File: config.mk
export PLATFORM = asap7
export DESIGN_NAME = mc_main_ctrl_flat
export DESIGN_NICKNAME = d
export VERILOG_FILES = /design/src/rtl/mc_main_ctrl_pkg.sv /design/src/rtl/mc_main_ctrl_if.sv /design/src/rtl/mc_main_ctrl_outdec.sv /design/src/rtl/mc_main_ctrl.sv /design/src/flat_wrapper.sv
export SDC_FILE = /design/constraint.sdc
export NUM_CORES = 1
export LEC_CHECK = 0
export ABC_AREA = 1
export BUFFER_PORTS_ARGS = -buffer_cell BUFx4_ASAP7_75t_R
export CORE_MARGIN = 0.75
export CORE_UTILIZATION = 50
export CORNER = BC
export CTS_CLUSTER_SIZE = 14
export DETAILED_ROUTE_END_ITERATION = 8
export GPL_ROUTABILITY_DRIVEN = 1
export PLACE_DENSITY = 0.83
export SLEW_MARGIN = 20
export SYNTH_ARGS = -nofsm -noshare
export SYNTH_HDL_FRONTEND = slang
export SYNTH_SLANG_ARGS = --single-unit
File: constraint.sdc
# times in ps, capacitances in fF
create_clock -name clk -period 210 [get_ports clk]
set_input_delay 21 -clock clk [delete_from_list [all_inputs] [get_ports clk]]
set_output_delay 21 -clock clk [all_outputs]
set_load 5 [all_outputs]
File: src/rtl/mc_main_ctrl_pkg.sv
// Shared encodings for the multi-cycle MIPS main controller.
// Opcodes, FSM states, mux selects and the control bundle.
package mips_mc_pkg;

  localparam logic [5:0] OP_RTYPE = 6'b000000;
  localparam logic [5:0] OP_LW    = 6'b100011;
  localparam logic [5:0] OP_SW    = 6'b101011;
  localparam logic [5:0] OP_BEQ   = 6'b000100;
  localparam logic [5:0] OP_J     = 6'b000010;
  localparam logic [5:0] OP_ADDI  = 6'b001000;

  localparam logic [1:0] ALUOP_ADD   = 2'b00;
  localparam logic [1:0] ALUOP_SUB   = 2'b01;
  localparam logic [1:0] ALUOP_FUNCT = 2'b10;

  localparam logic [1:0] ALU_SRC_B_REG   = 2'b00;
  localparam logic [1:0] ALU_SRC_B_FOUR  = 2'b01;
  localparam logic [1:0] ALU_SRC_B_IMM   = 2'b10;
  localparam logic [1:0] ALU_SRC_B_IMMSH = 2'b11;

  localparam logic [1:0] PC_SRC_ALU    = 2'b00;
  localparam logic [1:0] PC_SRC_ALUOUT = 2'b01;
  localparam logic [1:0] PC_SRC_JUMP   = 2'b10;

  typedef enum logic [3:0] {
    S_FETCH    = 4'd0,
    S_DECODE   = 4'd1,
    S_MEM_ADDR = 4'd2,
    S_MEM_RD   = 4'd3,
    S_MEM_WB   = 4'd4,
    S_MEM_WR   = 4'd5,
    S_R_EXEC   = 4'd6,
    S_R_WB     = 4'd7,
    S_BRANCH   = 4'd8,
    S_JUMP     = 4'd9,
    S_ADDI_EX  = 4'd10,
    S_ADDI_WB  = 4'd11,
    S_HALT     = 4'd15
  } state_t;

  typedef struct packed {
    logic       pc_write;
    logic       pc_write_cond;
    logic       iord;
    logic       mem_read;
    logic       mem_write;
    logic       mem_to_reg;
    logic       ir_write;
    logic       reg_dst;
    logic       reg_write;
    logic       alu_src_a;
    logic [1:0] alu_src_b;
    logic [1:0] alu_op;
    logic [1:0] pc_source;
    logic       instr_done;
  } ctrl_t;

  function automatic logic is_legal_op(input logic [5:0] op);
    return op inside {OP_RTYPE, OP_LW, OP_SW, OP_BEQ, OP_J, OP_ADDI};
  endfunction

endpackage

File: src/rtl/mc_main_ctrl_if.sv
// Controller <-> datapath bundle: opcode/mem_ready in, control out.
// master = controller side, slave = datapath side.
interface mc_main_ctrl_if #(
  parameter int STATE_W = 4
);
  logic [5:0]         opcode;
  logic               mem_ready;
  logic               pc_write;
  logic               pc_write_cond;
  logic               iord;
  logic               mem_read;
  logic               mem_write;
  logic               mem_to_reg;
  logic               ir_write;
  logic               reg_dst;
  logic               reg_write;
  logic               alu_src_a;
  logic [1:0]         alu_src_b;
  logic [1:0]         alu_op;
  logic [1:0]         pc_source;
  logic [STATE_W-1:0] state;
  logic               instr_done;
  logic               illegal_op;

  modport master (
    input  opcode, mem_ready,
    output pc_write, pc_write_cond, iord,
    output mem_read, mem_write, mem_to_reg,
    output ir_write, reg_dst, reg_write,
    output alu_src_a, alu_src_b, alu_op,
    output pc_source, state,
    output instr_done, illegal_op
  );

  modport slave (
    output opcode, mem_ready,
    input  pc_write, pc_write_cond, iord,
    input  mem_read, mem_write, mem_to_reg,
    input  ir_write, reg_dst, reg_write,
    input  alu_src_a, alu_src_b, alu_op,
    input  pc_source, state,
    input  instr_done, illegal_op
  );
endinterface

File: src/rtl/mc_main_ctrl_outdec.sv
// Moore control decode: state (+ gated mem_ready) -> control bundle.
// HALT and unused codes fall through to all-zero.
module mc_ctrl_outdec
  import mips_mc_pkg::*;
(
  input  state_t st,
  input  logic   ready,
  output ctrl_t  ctl
);

  always_comb begin
    ctl = '0;
    unique case (st)
      S_FETCH: begin
        ctl.mem_read  = 1'b1;
        ctl.alu_src_b = ALU_SRC_B_FOUR;
        ctl.alu_op    = ALUOP_ADD;
        ctl.ir_write  = ready;
        ctl.pc_write  = ready;
      end
      S_DECODE: ctl.alu_src_b = ALU_SRC_B_IMMSH;
      S_MEM_ADDR, S_ADDI_EX: begin
        ctl.alu_src_a = 1'b1;
        ctl.alu_src_b = ALU_SRC_B_IMM;
      end
      S_MEM_RD: begin
        ctl.mem_read = 1'b1;
        ctl.iord     = 1'b1;
      end
      S_MEM_WB: begin
        ctl.reg_write  = 1'b1;
        ctl.mem_to_reg = 1'b1;
        ctl.instr_done = 1'b1;
      end
      S_MEM_WR: begin
        ctl.mem_write  = 1'b1;
        ctl.iord       = 1'b1;
        ctl.instr_done = ready;
      end
      S_R_EXEC: begin
        ctl.alu_src_a = 1'b1;
        ctl.alu_op    = ALUOP_FUNCT;
      end
      S_R_WB: begin
        ctl.reg_write  = 1'b1;
        ctl.reg_dst    = 1'b1;
        ctl.instr_done = 1'b1;
      end
      S_BRANCH: begin
        ctl.alu_src_a     = 1'b1;
        ctl.alu_op        = ALUOP_SUB;
        ctl.pc_write_cond = 1'b1;
        ctl.pc_source     = PC_SRC_ALUOUT;
        ctl.instr_done    = 1'b1;
      end
      S_JUMP: begin
        ctl.pc_write   = 1'b1;
        ctl.pc_source  = PC_SRC_JUMP;
        ctl.instr_done = 1'b1;
      end
      S_ADDI_WB: begin
        ctl.reg_write  = 1'b1;
        ctl.instr_done = 1'b1;
      end
      default: ;
    endcase
  end

endmodule

File: src/rtl/mc_main_ctrl.sv
// Multi-cycle MIPS main control FSM: state register and next-state logic.
// Output decode lives in mc_ctrl_outdec.
module mc_main_ctrl
  import mips_mc_pkg::*;
#(
  parameter int STATE_W         = 4,
  parameter bit HALT_ON_ILLEGAL = 1'b0
) (
  input logic            clk,
  input logic            rst,
  mc_main_ctrl_if.master bus
);

  state_t st, nxt;
  ctrl_t  ctl;
  logic   ready;

  // rst forces FETCH, so masking ready kills its write enables
  assign ready = bus.mem_ready & ~rst;

  always_ff @(posedge clk or posedge rst) begin
    if (rst) st <= S_FETCH;
    else     st <= nxt;
  end

  always_comb begin
    nxt = S_FETCH;
    unique case (st)
      S_FETCH:    nxt = bus.mem_ready ? S_DECODE : S_FETCH;
      S_DECODE: begin
        unique case (1'b1)
          bus.opcode == OP_RTYPE: nxt = S_R_EXEC;
          bus.opcode == OP_LW,
          bus.opcode == OP_SW:    nxt = S_MEM_ADDR;
          bus.opcode == OP_BEQ:   nxt = S_BRANCH;
          bus.opcode == OP_J:     nxt = S_JUMP;
          bus.opcode == OP_ADDI:  nxt = S_ADDI_EX;
          default: nxt = HALT_ON_ILLEGAL ? S_HALT : S_FETCH;
        endcase
      end
      S_MEM_ADDR: nxt = (bus.opcode == OP_SW) ? S_MEM_WR : S_MEM_RD;
      S_MEM_RD:   nxt = bus.mem_ready ? S_MEM_WB : S_MEM_RD;
      S_MEM_WR:   nxt = bus.mem_ready ? S_FETCH : S_MEM_WR;
      S_R_EXEC:   nxt = S_R_WB;
      S_ADDI_EX:  nxt = S_ADDI_WB;
      S_HALT:     nxt = S_HALT;
      default:    nxt = S_FETCH;
    endcase
  end

  mc_ctrl_outdec u_outdec (
    .st    (st),
    .ready (ready),
    .ctl   (ctl)
  );

  assign bus.pc_write      = ctl.pc_write;
  assign bus.pc_write_cond = ctl.pc_write_cond;
  assign bus.iord          = ctl.iord;
  assign bus.mem_read      = ctl.mem_read;
  assign bus.mem_write     = ctl.mem_write;
  assign bus.mem_to_reg    = ctl.mem_to_reg;
  assign bus.ir_write      = ctl.ir_write;
  assign bus.reg_dst       = ctl.reg_dst;
  assign bus.reg_write     = ctl.reg_write;
  assign bus.alu_src_a     = ctl.alu_src_a;
  assign bus.alu_src_b     = ctl.alu_src_b;
  assign bus.alu_op        = ctl.alu_op;
  assign bus.pc_source     = ctl.pc_source;
  assign bus.instr_done    = ctl.instr_done;
  assign bus.state         = STATE_W'(st);
  assign bus.illegal_op    = (st == S_DECODE)
                           & ~is_legal_op(bus.opcode);

endmodule

File: src/flat_wrapper.sv
// flat-port wrapper written by rule: the top's interface ports become plain ports
module mc_main_ctrl_flat import mips_mc_pkg::*;
#(
  parameter int STATE_W         = 4,
  parameter bit HALT_ON_ILLEGAL = 1'b0
)
  (clk, rst, bus_opcode, bus_mem_ready, bus_pc_write, bus_pc_write_cond, bus_iord, bus_mem_read, bus_mem_write, bus_mem_to_reg, bus_ir_write, bus_reg_dst, bus_reg_write, bus_alu_src_a, bus_alu_src_b, bus_alu_op, bus_pc_source, bus_state, bus_instr_done, bus_illegal_op);
  mc_main_ctrl_if #(.STATE_W(STATE_W)) bus_i ();
  input logic clk;
  input logic rst;
  input wire logic [$bits(bus_i.opcode)-1:0] bus_opcode;
  input wire logic [$bits(bus_i.mem_ready)-1:0] bus_mem_ready;
  output wire logic [$bits(bus_i.pc_write)-1:0] bus_pc_write;
  output wire logic [$bits(bus_i.pc_write_cond)-1:0] bus_pc_write_cond;
  output wire logic [$bits(bus_i.iord)-1:0] bus_iord;
  output wire logic [$bits(bus_i.mem_read)-1:0] bus_mem_read;
  output wire logic [$bits(bus_i.mem_write)-1:0] bus_mem_write;
  output wire logic [$bits(bus_i.mem_to_reg)-1:0] bus_mem_to_reg;
  output wire logic [$bits(bus_i.ir_write)-1:0] bus_ir_write;
  output wire logic [$bits(bus_i.reg_dst)-1:0] bus_reg_dst;
  output wire logic [$bits(bus_i.reg_write)-1:0] bus_reg_write;
  output wire logic [$bits(bus_i.alu_src_a)-1:0] bus_alu_src_a;
  output wire logic [$bits(bus_i.alu_src_b)-1:0] bus_alu_src_b;
  output wire logic [$bits(bus_i.alu_op)-1:0] bus_alu_op;
  output wire logic [$bits(bus_i.pc_source)-1:0] bus_pc_source;
  output wire logic [$bits(bus_i.state)-1:0] bus_state;
  output wire logic [$bits(bus_i.instr_done)-1:0] bus_instr_done;
  output wire logic [$bits(bus_i.illegal_op)-1:0] bus_illegal_op;
  assign bus_i.opcode = bus_opcode;
  assign bus_i.mem_ready = bus_mem_ready;
  assign bus_pc_write = bus_i.pc_write;
  assign bus_pc_write_cond = bus_i.pc_write_cond;
  assign bus_iord = bus_i.iord;
  assign bus_mem_read = bus_i.mem_read;
  assign bus_mem_write = bus_i.mem_write;
  assign bus_mem_to_reg = bus_i.mem_to_reg;
  assign bus_ir_write = bus_i.ir_write;
  assign bus_reg_dst = bus_i.reg_dst;
  assign bus_reg_write = bus_i.reg_write;
  assign bus_alu_src_a = bus_i.alu_src_a;
  assign bus_alu_src_b = bus_i.alu_src_b;
  assign bus_alu_op = bus_i.alu_op;
  assign bus_pc_source = bus_i.pc_source;
  assign bus_state = bus_i.state;
  assign bus_instr_done = bus_i.instr_done;
  assign bus_illegal_op = bus_i.illegal_op;
  mc_main_ctrl #(.STATE_W(STATE_W), .HALT_ON_ILLEGAL(HALT_ON_ILLEGAL)) u_core (.clk(clk), .rst(rst), .bus(bus_i));
endmodule
# ---- Word-level counts from Yosys, hierarchy flattened
# Cells that the tools add are included.
dict set report classes {
  n_bitwise 4
  muxes 20
  reduce_logical 10
  n_eq_ne 17
}
# cell n
set op_table {}
lappend op_table {{one-hot mux 4 bit (8 select lines)} 1}
lappend op_table {{equality test 4 bit, second input constant} 5}
lappend op_table {{one-hot mux 4 bit (5 select lines)} 1}
lappend op_table {{equality test 4 x 3 -> 1 bit, second input constant} 4}
lappend op_table {{equality test 6 bit, second input constant} 2}
lappend op_table {{2-to-1 mux 1 bit} 10}
lappend op_table {{2-to-1 mux 3 bit} 3}
lappend op_table {{equality test 4 x 2 -> 1 bit, second input constant} 2}
lappend op_table {{one-hot mux 2 bit (2 select lines)} 2}
lappend op_table {{OR reduction 2 bit} 4}
lappend op_table {{equality test 6 x 2 -> 1 bit, second input constant} 1}
lappend op_table {{equality test 6 x 3 -> 1 bit, second input constant} 1}
lappend op_table {{equality test 6 x 4 -> 1 bit, second input constant} 1}
lappend op_table {{logical NOT 6 bit} 1}
lappend op_table {{one-hot mux 2 bit (3 select lines)} 1}
lappend op_table {{nonzero test 6 bit} 1}
lappend op_table {{OR reduction 5 bit} 1}
lappend op_table {{equality test 4 x 1 -> 1 bit, second input constant} 1}
lappend op_table {{logical NOT 4 bit} 1}
lappend op_table {{one-hot mux 1 bit (2 select lines)} 2}
lappend op_table {{OR reduction 4 bit} 1}
lappend op_table {{OR reduction 3 bit} 1}
lappend op_table {{AND 1 bit} 2}
lappend op_table {{inverter 1 bit} 2}
dict set report totals {
  in_bits 9
  output_inout_bits 22
  word_cells 52
  register_bits 4
}

# ---- Depth between registers and ports, before layout
# Gate-level depths: netlist of run 1.
dict set report depth {
  depth_word 4
  mapped_depth 7
  ltp_nobuf 7
}

# ---- By module
# From an unflattened synthesis of run 1, not the netlist that was laid out.
dict set report unflattened {
  hier_cells 112
  hier_area_um2 12.087
}
# mod seq_area_each_um2 n_inst cells_each area_per_inst_um2
set by_module_without_submodules {}
lappend by_module_without_submodules {mc_main_ctrl 1.516 1 71 8.223}
lappend by_module_without_submodules {mc_ctrl_outdec 0.000 1 41 3.864}

# ---- Worst setup path before layout of run 1
# OpenSTA, ideal clock, no wires.
dict set report synth_path {
  path_type {register -> output}
  start {register u_core.st[1], in the netlist u_core.bus.state[1]}
  end {output port bus_illegal_op}
  stages_incl_launch_ff 7
  slack_ps 28.9
  t_arrival_ps 160.1
  path_buffers 0
  required_time_ps 189.0
  path_cell_list {DFFASRHQNx1 > INVx5 > NOR2x2 > NAND2x2 > INVx3 > NAND3x1 > NOR2x1}
}
dict set report synth_via {
  elab_chain_cells 2
}
# element line
set synth_rtl {}
lappend synth_rtl {{start: declaration} mc_main_ctrl.sv:14} ;# state_t st, nxt;
lappend synth_rtl {{start signal: assignment} mc_main_ctrl.sv:23} ;# else st <= nxt;
lappend synth_rtl {{equality test 4 x 1 -> 1 bit} mc_main_ctrl.sv:72} ;# assign bus.illegal_op = (st == S_DECODE)
lappend synth_rtl {{AND 1 bit} mc_main_ctrl.sv:73} ;# & ~is_legal_op(bus.opcode);
lappend synth_rtl {{end: declaration} flat_wrapper.sv:28} ;# output wire logic [$bits(bus_i.illegal_op)-1:0] bus_illegal_op;
# Every way passes these cells.

# ---- Final worst setup path of run 1
dict set report layout_path {
  start {register u_core.st[3], in the netlist u_core.bus.state[3]}
  end {output port bus_illegal_op}
}
# Same word-level chain as after synthesis.

==> impl_metrics.yaml, run 1 <==
clock_network:
  clockRootBuffer: "BUFx2"
  clockBufferDepth: 2
  cts-resized-gates: 0
  cts_tree: "built"
  hold_buffers: 0
  h-tree-depth: 1
  cts_sinks: 4
  numCtsBuffers: 3
  clk_pin_slew_ps: 7
  clkLatencyLatePin_ps: 25
pwr:
  p_int_mw: 0.217
  seq_power_share: 0.107
  power_density_nw_per_um2: 30600
  switching_share: 0.543
  p_clk_frac: 0.062
  p_leak_nw: 10.7
  power_mw: 0.474
  p_comb_frac: 0.830
  ir_drop_mv: 14.1
  p_sw_mw: 0.257
critical_path:
  criticalPathCategory: "reg -> out"
  crit_slowest_cell: "DFFASRHQNx1"
  max_stage_delay_ps: 55
  reg2reg_from: "u_core.bus.state[1]"
  end_kind: "output port"
  cp_max_fo: 6
  crit_path_cell_trace: "NAND2x2, INVx4, NAND2x2, INVx3, NAND3x1, NOR2x1, BUFx4"
  cp_num_buf_inv: 3
  r2r_slack_ps: 43
  worst_setup_path_start_kind: "flip-flop"
  r2r_end: "u_core.bus.state[0]"
  cp_top_family: "simple AND/OR/NAND/NOR gates"
  arrival_ps: 184
  cpMostUsedCell: "NAND2x2"
  r2r_cells: 6
  worstPathRequired_ps: 189
global_routing:
  first_global_vias: 854
  grt_pass1_wl_microns: 352
  grt_use_m3: 0.161
  gr-usage-m2: 0.148
  grt_start_max_net_pins: 8
  grtUsagem4: 0.0310
  grt_usage: 0.0758
  grt-ovfl-total: 0
  gr-max-usage-layer: "M3"
sta:
  drv_slew: 0
  slew_headroom: 0.863
  period_share: 0.974
  worst_slack_ps: 5.37
  worstMarginPinSlew_ps: 43.8
  hold_viol: 0
  finalClockSkew_ps: 0.936
  fin_crit_ps: 205
  fmax_mhz: 4890
  setup_viol: 0
cells_and_area:
  fill_cells: 114
  area_delta_synth_final_pct: 46.2
  final_common_cell: "BUFx4"
  design_area_sq_um: 15.5
  fin_util: 0.782
  diodes: 0
  multiInputGateArea_sq_um: 7.96
  register_area_sq_um: 1.52
  nets: 149
  mostFrequentLayoutCells: "BUFx4 (30), NOR2x1 (18), NAND2x1 (17)"
  drive_gt1_frac: 0.500
  largest_reg_flops: 4
detailed_routing:
  drt_iter0_drc: 2
  drc: 0
  via_per_inst: 5.33
  drt_wl_total_microns: 220
  route.m4.wl_microns: 22
  vias: 906
  wl_m3_microns: 111
  wl_m2_microns: 74
  wl_per_cell_microns: 1.29
  dr.pass1.iters: 2
  ant_nets: 0
die:
  start_util: 0.535
  dieArea_sq_um: 37.3
  core_sq_um: 19.8
  die_y_microns: 6.11
  die_width_microns: 6.11
  ios: 31
  rows: 16
synth:
  yosysUniqueCellTypes: 22
  synth_area_leaders: "NOR2x1 (15%), DFFASRHQNx1 (14%), NAND2x1 (14%), NAND2x2 (9.6%), NOR3x1 (6.0%)"
  ys_warn_count: 1
  ys_seq_area_frac: 0.143
  synth.top_cell.area_share: 0.148
  synth_area_sq_um: 10.6
  yosys.area.top_type: "NOR2x1"
  syn_area_per_cell_sq_um: 0.111
  synth_seq_cells: 4
  synth_cells: 96
status:
  outcome: "completed"
worst_hold_path:
  hold_class: "in -> async"
place:
  hpwlAfterDp_microns: 197
  dpl_worst_slack_ps: 27.9
  io_buffers: 30
  place_area_sq_um: 14.9
  gp_congestion: 0.497
job:
  cap_violations: 0
## worst max-delay path by stage
stage	start	to	slack [ps]	cells past startpoint
global route	u_core.bus.state[3]	bus_illegal_op	-0.5	7
floorplan	u_core.bus.state[1]	bus_illegal_op	29	6
CTS	u_core.bus.state[3]	bus_illegal_op	0.4	7
detailed placement	u_core.bus.state[3]	bus_illegal_op	28	7
global placement	u_core.bus.state[3]	bus_illegal_op	31	7
finish	u_core.bus.state[3]	bus_illegal_op	5	7
## worst register-to-register path: cells and delay by family, from the launching register on
family	cells	stage delay, ps
buffers and inverters	1	26
DFF	1	56
and+or+nand+nor	5	72
## cell families after synthesis
group / after synthesis / share of synthesized area
DFF: 4 / 0.143
other: 1 / 0.00412
xor gates and xnor gates: 1 / 0.0151
AOI/OAI and AO/OA: 12 / 0.126
buffers and inverters: 18 / 0.103
and+or+nand+nor: 60 / 0.609
## metrics by stage
stage / TNS, ps / hold WS (ps) / cells
6_report: 0 / 7.16 / 170
5_1_grt: -0.550 / 7.69 / 170
4_1_cts: 0 / 7.29 / 165
3_5_place_dp: 0 / 35.5 / 162
3_3_place_gp: 0 / 35.4 / 162
2_1_floorplan: 0 / 18.6 / 99
## cells in the mapped netlist (all sizes together)
library cell,n
TIEHI,1
OAI21,3
NOR2,22
OA21,2
AOI21,2
BUF,2
INV,16
AO21,3
NAND2,24
DFFASRHQN,4
AND2,7
XNOR2,1
NAND3,3
OAI22,2
NOR3,4
## power groups by stage
stage	Clock, mW	Sequential, mW	Combinational, mW
finish	0.0296	0.0509	0.394
floorplan	0	0.0629	0.256
global placement	0	0.0510	0.380
global route	0.0313	0.0515	0.407
detailed placement	0	0.0514	0.383
CTS	0.0297	0.0510	0.384
## routing by layer
metal	up-vias	part of all wire
M7	-	0
M6	0	0
M5	0	0.055
M4	15	0.10
M3	55	0.50
M2	466	0.34
M1	370	-
## final cells by class
| class | count | area share |
|---|---|---|
| Timing Repair Buffer | 38 | 0.242 |
| Tap cell | 32 | 0.0602 |
| Sequential cell | 4 | 0.0977 |
| Clock buffer | 3 | 0.0141 |
| Inverter | 16 | 0.0611 |
| Tie cell | 4 | 0.0113 |
| Multi-Input combinational cell | 73 | 0.513 |
## timing repair
| action | CTS | global route |
|---|---|---|
| endpoints found under the hold margin | 0 | 0 |
| endpoints found under the setup margin | 0 | 2 |
| setup buffers | 0 | 5 |
(Power assumes the default switching activity.)
==> run 2: changes to the inputs <==
CORE_ASPECT_RATIO = 1.4   (was not set)
CORE_MARGIN = 3   (was 0.75)
CORE_UTILIZATION = 51   (was 50)
PLACE_DENSITY = 0.82   (was 0.83)
SYNTH_HIERARCHICAL = 1   (was not set)
SYNTH_MINIMUM_KEEP_SIZE = 0   (was not set)
==> impl_metrics.yaml, run 2 <==
status:
  outcome: "completed"
critical_path:
  worst_setup_path_start_kind: "flip-flop"
  crit_path_cell_trace: "INVx2, INVx3, NAND2x2, AOI21x1, NOR2x2, NAND2x2, BUFx4"
  worstPathRequired_ps: 189
  end_kind: "output port"
  max_stage_delay_ps: 52
  cp_max_fo: 7
  criticalPathCategory: "reg -> out"
  arrival_ps: 181
  crit_slowest_cell: "DFFASRHQNx1"
  cpMostUsedCell: "NAND2x2"
place:
  gp_congestion: 0.548
  place_inst: 184
  io_buffers: 30
  hpwlAfterDp_microns: 275
pwr:
  seq_power_share: 0.089
  p_sw_mw: 0.291
  switching_share: 0.556
  power_mw: 0.523
  p_comb_frac: 0.853
  p_int_mw: 0.232
  p_leak_nw: 11.5
  p_clk_frac: 0.057
  power_density_nw_per_um2: 31200
  ir_drop_mv: 10.9
detailed_routing:
  route.m4.wl_microns: 55
  drt_wl_total_microns: 293
  wl_per_cell_microns: 1.54
  drt_iter0_drc: 12
  dr.pass1.iters: 4
  drc: 0
  via_per_inst: 5.24
  wl_m3_microns: 145
  ant_nets: 0
  wl_m2_microns: 82
  vias: 995
job:
  cap_violations: 0
synth:
  synth_xor_area_frac: 0.0265
  synth_commonest_cells: "NOR2x1 (23), NAND2x1 (15), INVx1 (11)"
  async_reset_ff_frac: 1.00
  synth_cells: 112
  yosysMostFrequentCell: "NOR2x1"
  ys_warn_count: 34
  yosysUniqueCellTypes: 26
  synth_fa_ha_area_frac: 0
  synth_comb_area_leader: "simple AND/OR/NAND/NOR gates"
  synth_seq_cells: 4
  syn_area_per_cell_sq_um: 0.108
  synth_area_sq_um: 12.1
  synthSimpleGateAreaFrac: 0.567
  synth.top_cell.area_share: 0.166
  synth_area_leaders: "NOR2x1 (17%), DFFASRHQNx1 (13%), NAND2x1 (11%), NAND2x2 (8.4%), OAI21x1 (7.7%)"
  yosys.area.top_type: "NOR2x1"
  synth_compound_area_frac: 0.145
  ys_seq_area_frac: 0.125
  synth-main-ff-cell: "DFFASRHQNx1"
sta:
  worstMarginPinSlew_ps: 37.5
  hold_viol: 0
  setup_viol: 0
  drv_slew: 0
  fin_crit_ps: 202
  finalClockSkew_ps: 0.813
  period_share: 0.960
  slew_headroom: 0.883
  fin_tns_setup_ps: 0
  rsz0062_at_grt: "false"
  fmax_mhz: 4960
die:
  rows: 20
  dieArea_sq_um: 119
  die_y_microns: 11.8
  ios: 31
  die_width_microns: 10.1
  core_sq_um: 21.9
  start_util: 0.553
clock_network:
  clk_pin_slew_ps: 7
  clkLatencyLatePin_ps: 25
  clockBufferDepth: 2
  cts-resized-gates: 0
  cts_tree: "built"
  cts_sinks: 4
  clockRootBuffer: "BUFx2"
  numCtsBuffers: 3
  h-tree-depth: 1
global_routing:
  first_global_vias: 945
  grt_usage: 0.0298
  grt_pass1_wl_microns: 448
  grt-ovfl-total: 0
  grt_start_max_net_pins: 8
cells_and_area:
  mostFrequentLayoutCells: "BUFx4 (30), NOR2x1 (23), NAND2x1 (15)"
  final_common_cell: "BUFx4"
  largest_reg_flops: 4
  final_cells: 190
  nets: 161
  drive_gt1_frac: 0.480
  area_delta_synth_final_pct: 38.7
  diodes: 0
  fill_cells: 122
worst_hold_path:
  hold_class: "in -> async"
-- run 2: cell types whose count changed after synthesis, moves of 2 or more --
| cell | previous run | this run |
|---|---|---|
| NAND2x1 | 17 | 15 |
| AND2x2 | 6 | 3 |
| INVx2 | 2 | 6 |
| OAI22x1 | 2 | 0 |
| NOR2x1 | 18 | 23 |
| OAI21x1 | 3 | 8 |
| INVx1 | 9 | 11 |
| NOR3x1 | 4 | 1 |
| BUFx6f | 0 | 2 |
| NOR2x2 | 4 | 6 |
| INVx4 | 3 | 1 |
-- run 2: path summary, 6_finish.rpt --
kind | start | to | slack (ps) | cells past startpoint
setup / recovery | u_core/bus.state[3] | bus_instr_done | 8 | 7
hold / removal | rst | u_core/bus.state[2] | 6 | 2
setup reg to reg | u_core/bus.state[3] | u_core/bus.state[0] | 44 | 7
hold reg to reg | u_core/bus.state[3] | u_core/bus.state[3] | 74 | 3
max in group asynchronous | rst | u_core/bus.state[1] | 195 | 2
min in group clk | bus_opcode[3] | u_core/bus.state[2] | 24 | 3
-- run 2: metrics by stage --
| stage | worst slack, ps | hold WS [ps] | area [sq um] | util |
|---|---|---|---|---|
| final | 8.41 | 5.53 | 16.8 | 0.767 |
| after detailed placement | 30.7 | 37.2 | 16.3 | 0.745 |
| after global routing | 0.859 | 5.30 | 16.8 | 0.767 |
| after global placement | 33.5 | 37.0 | 16.3 | 0.745 |
| after floorplan | 13.6 | 16.3 | 12.2 | - |
| after CTS | 3.38 | 5.70 | 16.5 | 0.755 |
-- run 2: worst max-delay path, delay by kind of cell, from the launching register on --
family          cells  cell delay [ps]
compound gates      1               15
simple gates        3               33
flops               1               52
buf+inv             3               53
-- run 2: routing by layer --
metal,vias to the layer above,share of wire,track usage
M1,407,-,-
M2,517,0.28,0.0490
M3,59,0.49,0.0621
M4,12,0.19,0.0237
M5,0,0.031,0.0109
M6,0,0,0
M7,-,0,0
-- run 2: layout make-up --
type,count,area (sq um),area share
clock buffers,3,0.219,0.0130
inverters,21,1.18,0.0704
multi-input cells,82,8.92,0.532
flip-flops and latches,4,1.52,0.0904
well taps,40,1.17,0.0696
tie cells,4,0.175,0.0104
repair buffers,36,3.59,0.214
-- run 2: logic make-up after synthesis --
logic type,count (synthesis)
compound gates,16
xor+xnor,2
other cells,1
flops,4
buf+inv,25
simple gates,64
-- run 2: timing repair --
action	CTS	global route
hold buffers	0	0
setup buffers	0	3
hold endpoints to repair	0	0
endpoints found under the setup margin	0	3
-- run 2: power groups by stage --
stage                     clock network [mW]  registers (mW)  logic (mW)
after global routing                  0.0322          0.0474       0.464
after global placement                     0          0.0471       0.447
after CTS                             0.0301          0.0469       0.451
after detailed placement                   0          0.0472       0.450
after floorplan                            0          0.0526       0.332
final                                 0.0300          0.0467       0.447
==> run 3: changes to the inputs <==
CORE_ASPECT_RATIO = not set   (was 1.4)
CORE_UTILIZATION = 50   (was 51)
PLACE_DENSITY = not set   (was 0.82)
PLACE_DENSITY_LB_ADDON = 0.08   (was not set)
SYNTH_HIERARCHICAL = not set   (was 1)
SYNTH_MINIMUM_KEEP_SIZE = not set   (was 0)
==> impl_metrics.yaml, run 3 (synthesis results as in run 1) <==
status:
  outcome: "completed"
detailed_routing:
  drt_wl_total_microns: 273
  wl_per_cell_microns: 1.63
  vias: 872
  wl_m3_microns: 103
  drt_iter0_drc: 5
  wl_m2_microns: 100
  via_per_inst: 5.19
  route.m4.wl_microns: 38
  drc: 0
  ant_nets: 0
  dr.pass1.iters: 2
cells_and_area:
  drive_gt1_frac: 0.493
  final_cells: 168
  mostFrequentLayoutCells: "BUFx4 (30), NOR2x1 (18), NAND2x1 (17)"
  nets: 147
  final_common_cell: "BUFx4"
  fin_util: 0.786
  area_delta_synth_final_pct: 45.1
  largest_reg_flops: 4
  diodes: 0
  design_area_sq_um: 15.4
global_routing:
  grt_usage: 0.0287
  grt-ovfl-total: 0
  first_global_vias: 844
  grt_start_max_net_pins: 8
  grt_pass1_wl_microns: 405
place:
  io_buffers: 30
  hpwlAfterDp_microns: 254
  gp_congestion: 0.506
  dpl_worst_slack_ps: 26.9
  place_area_sq_um: 14.9
  place_inst: 162
critical_path:
  criticalPathCategory: "reg -> out"
  crit_slowest_cell: "DFFASRHQNx1"
  crit_path_cell_trace: "NAND2x2, INVx4, NAND2x2, INVx3, NAND3x1, NOR2x1, BUFx4"
  end_kind: "output port"
  worstPathRequired_ps: 189
  max_stage_delay_ps: 55
  worst_setup_path_start_kind: "flip-flop"
  arrival_ps: 181
  cpMostUsedCell: "NAND2x2"
  cp_max_fo: 6
clock_network:
  cts-resized-gates: 0
  clkLatencyLatePin_ps: 25
  cts_tree: "built"
  h-tree-depth: 1
  clk_pin_slew_ps: 7
  numCtsBuffers: 3
  clockBufferDepth: 2
  clockRootBuffer: "BUFx2"
  hold_buffers: 0
  cts_sinks: 4
sta:
  slew_headroom: 0.865
  fin_tns_setup_ps: 0
  period_share: 0.961
  drv_slew: 0
  finalClockSkew_ps: 0.948
  fin_crit_ps: 202
  fin_hold_ws_ps: 6.59
  fmax_mhz: 4950
  worstMarginPinSlew_ps: 43.3
  rsz0062_at_grt: "false"
  setup_viol: 0
  worst_slack_ps: 8.17
  hold_viol: 0
pwr:
  power_density_nw_per_um2: 30700
  p_leak_nw: 10.6
  ir_drop_mv: 12.8
  power_mw: 0.473
die:
  die_width_microns: 10.6
  ios: 31
  die_y_microns: 10.6
  rows: 16
  dieArea_sq_um: 113
  core_sq_um: 19.6
  start_util: 0.542
worst_hold_path:
  hold_class: "in -> async"
job:
  cap_violations: 0
## run 3: layer usage
layer,GRT usage,part of all wire,vias up
M2,0.0556,0.37,442
M4,0.0240,0.14,15
M1,-,-,366
M3,0.0439,0.38,49
M7,0,0,-
M6,0,0,0
M5,0.0202,0.11,0
## run 3: critical path: cells and delay by family, from the launching register on
| family | cells | cell delay [ps] |
|---|---|---|
| buffers and inverters | 3 | 43 |
| AND/OR/NAND/NOR | 4 | 56 |
| flip-flops | 1 | 55 |
## run 3: layout make-up
| cell class | count | area (sq um) |
|---|---|---|
| clock buffer | 3 | 0.219 |
| fill | 108 | 4.20 |
| inverter | 16 | 0.948 |
| multi-input combinational | 73 | 7.96 |
| sequential | 4 | 1.52 |
| tap | 32 | 0.933 |
| tie | 4 | 0.175 |
| timing repair buffer | 36 | 3.65 |
## run 3: power by group
group	internal [mW]	switching, mW
Sequential	0.0353	0.0158
Clock	0.0188	0.0108
Combinational	0.161	0.231
Total	0.215	0.258
## run 3: path summary, 6_finish.rpt
| path | slack [ps] | end | from | cells past startpoint |
|---|---|---|---|---|
| setup / recovery | 8 | bus_illegal_op | u_core.bus.state[2] | 7 |
| hold / removal | 7 | u_core.bus.state[1] | rst | 2 |
| setup reg to reg | 41 | u_core.bus.state[0] | u_core.bus.state[1] | 6 |
| hold reg to reg | 74 | u_core.bus.state[0] | u_core.bus.state[2] | 4 |
| max in group asynchronous | 192 | u_core.bus.state[2] | rst | 2 |
| min in group clk | 26 | u_core.bus.state[2] | bus_mem_ready | 4 |
## run 3: what timing repair did
item	4_1_cts	5_1_grt
pin swaps	0	2
setup buffers	1	2
setup endpoints to repair	1	2
hold endpoints to repair	0	0
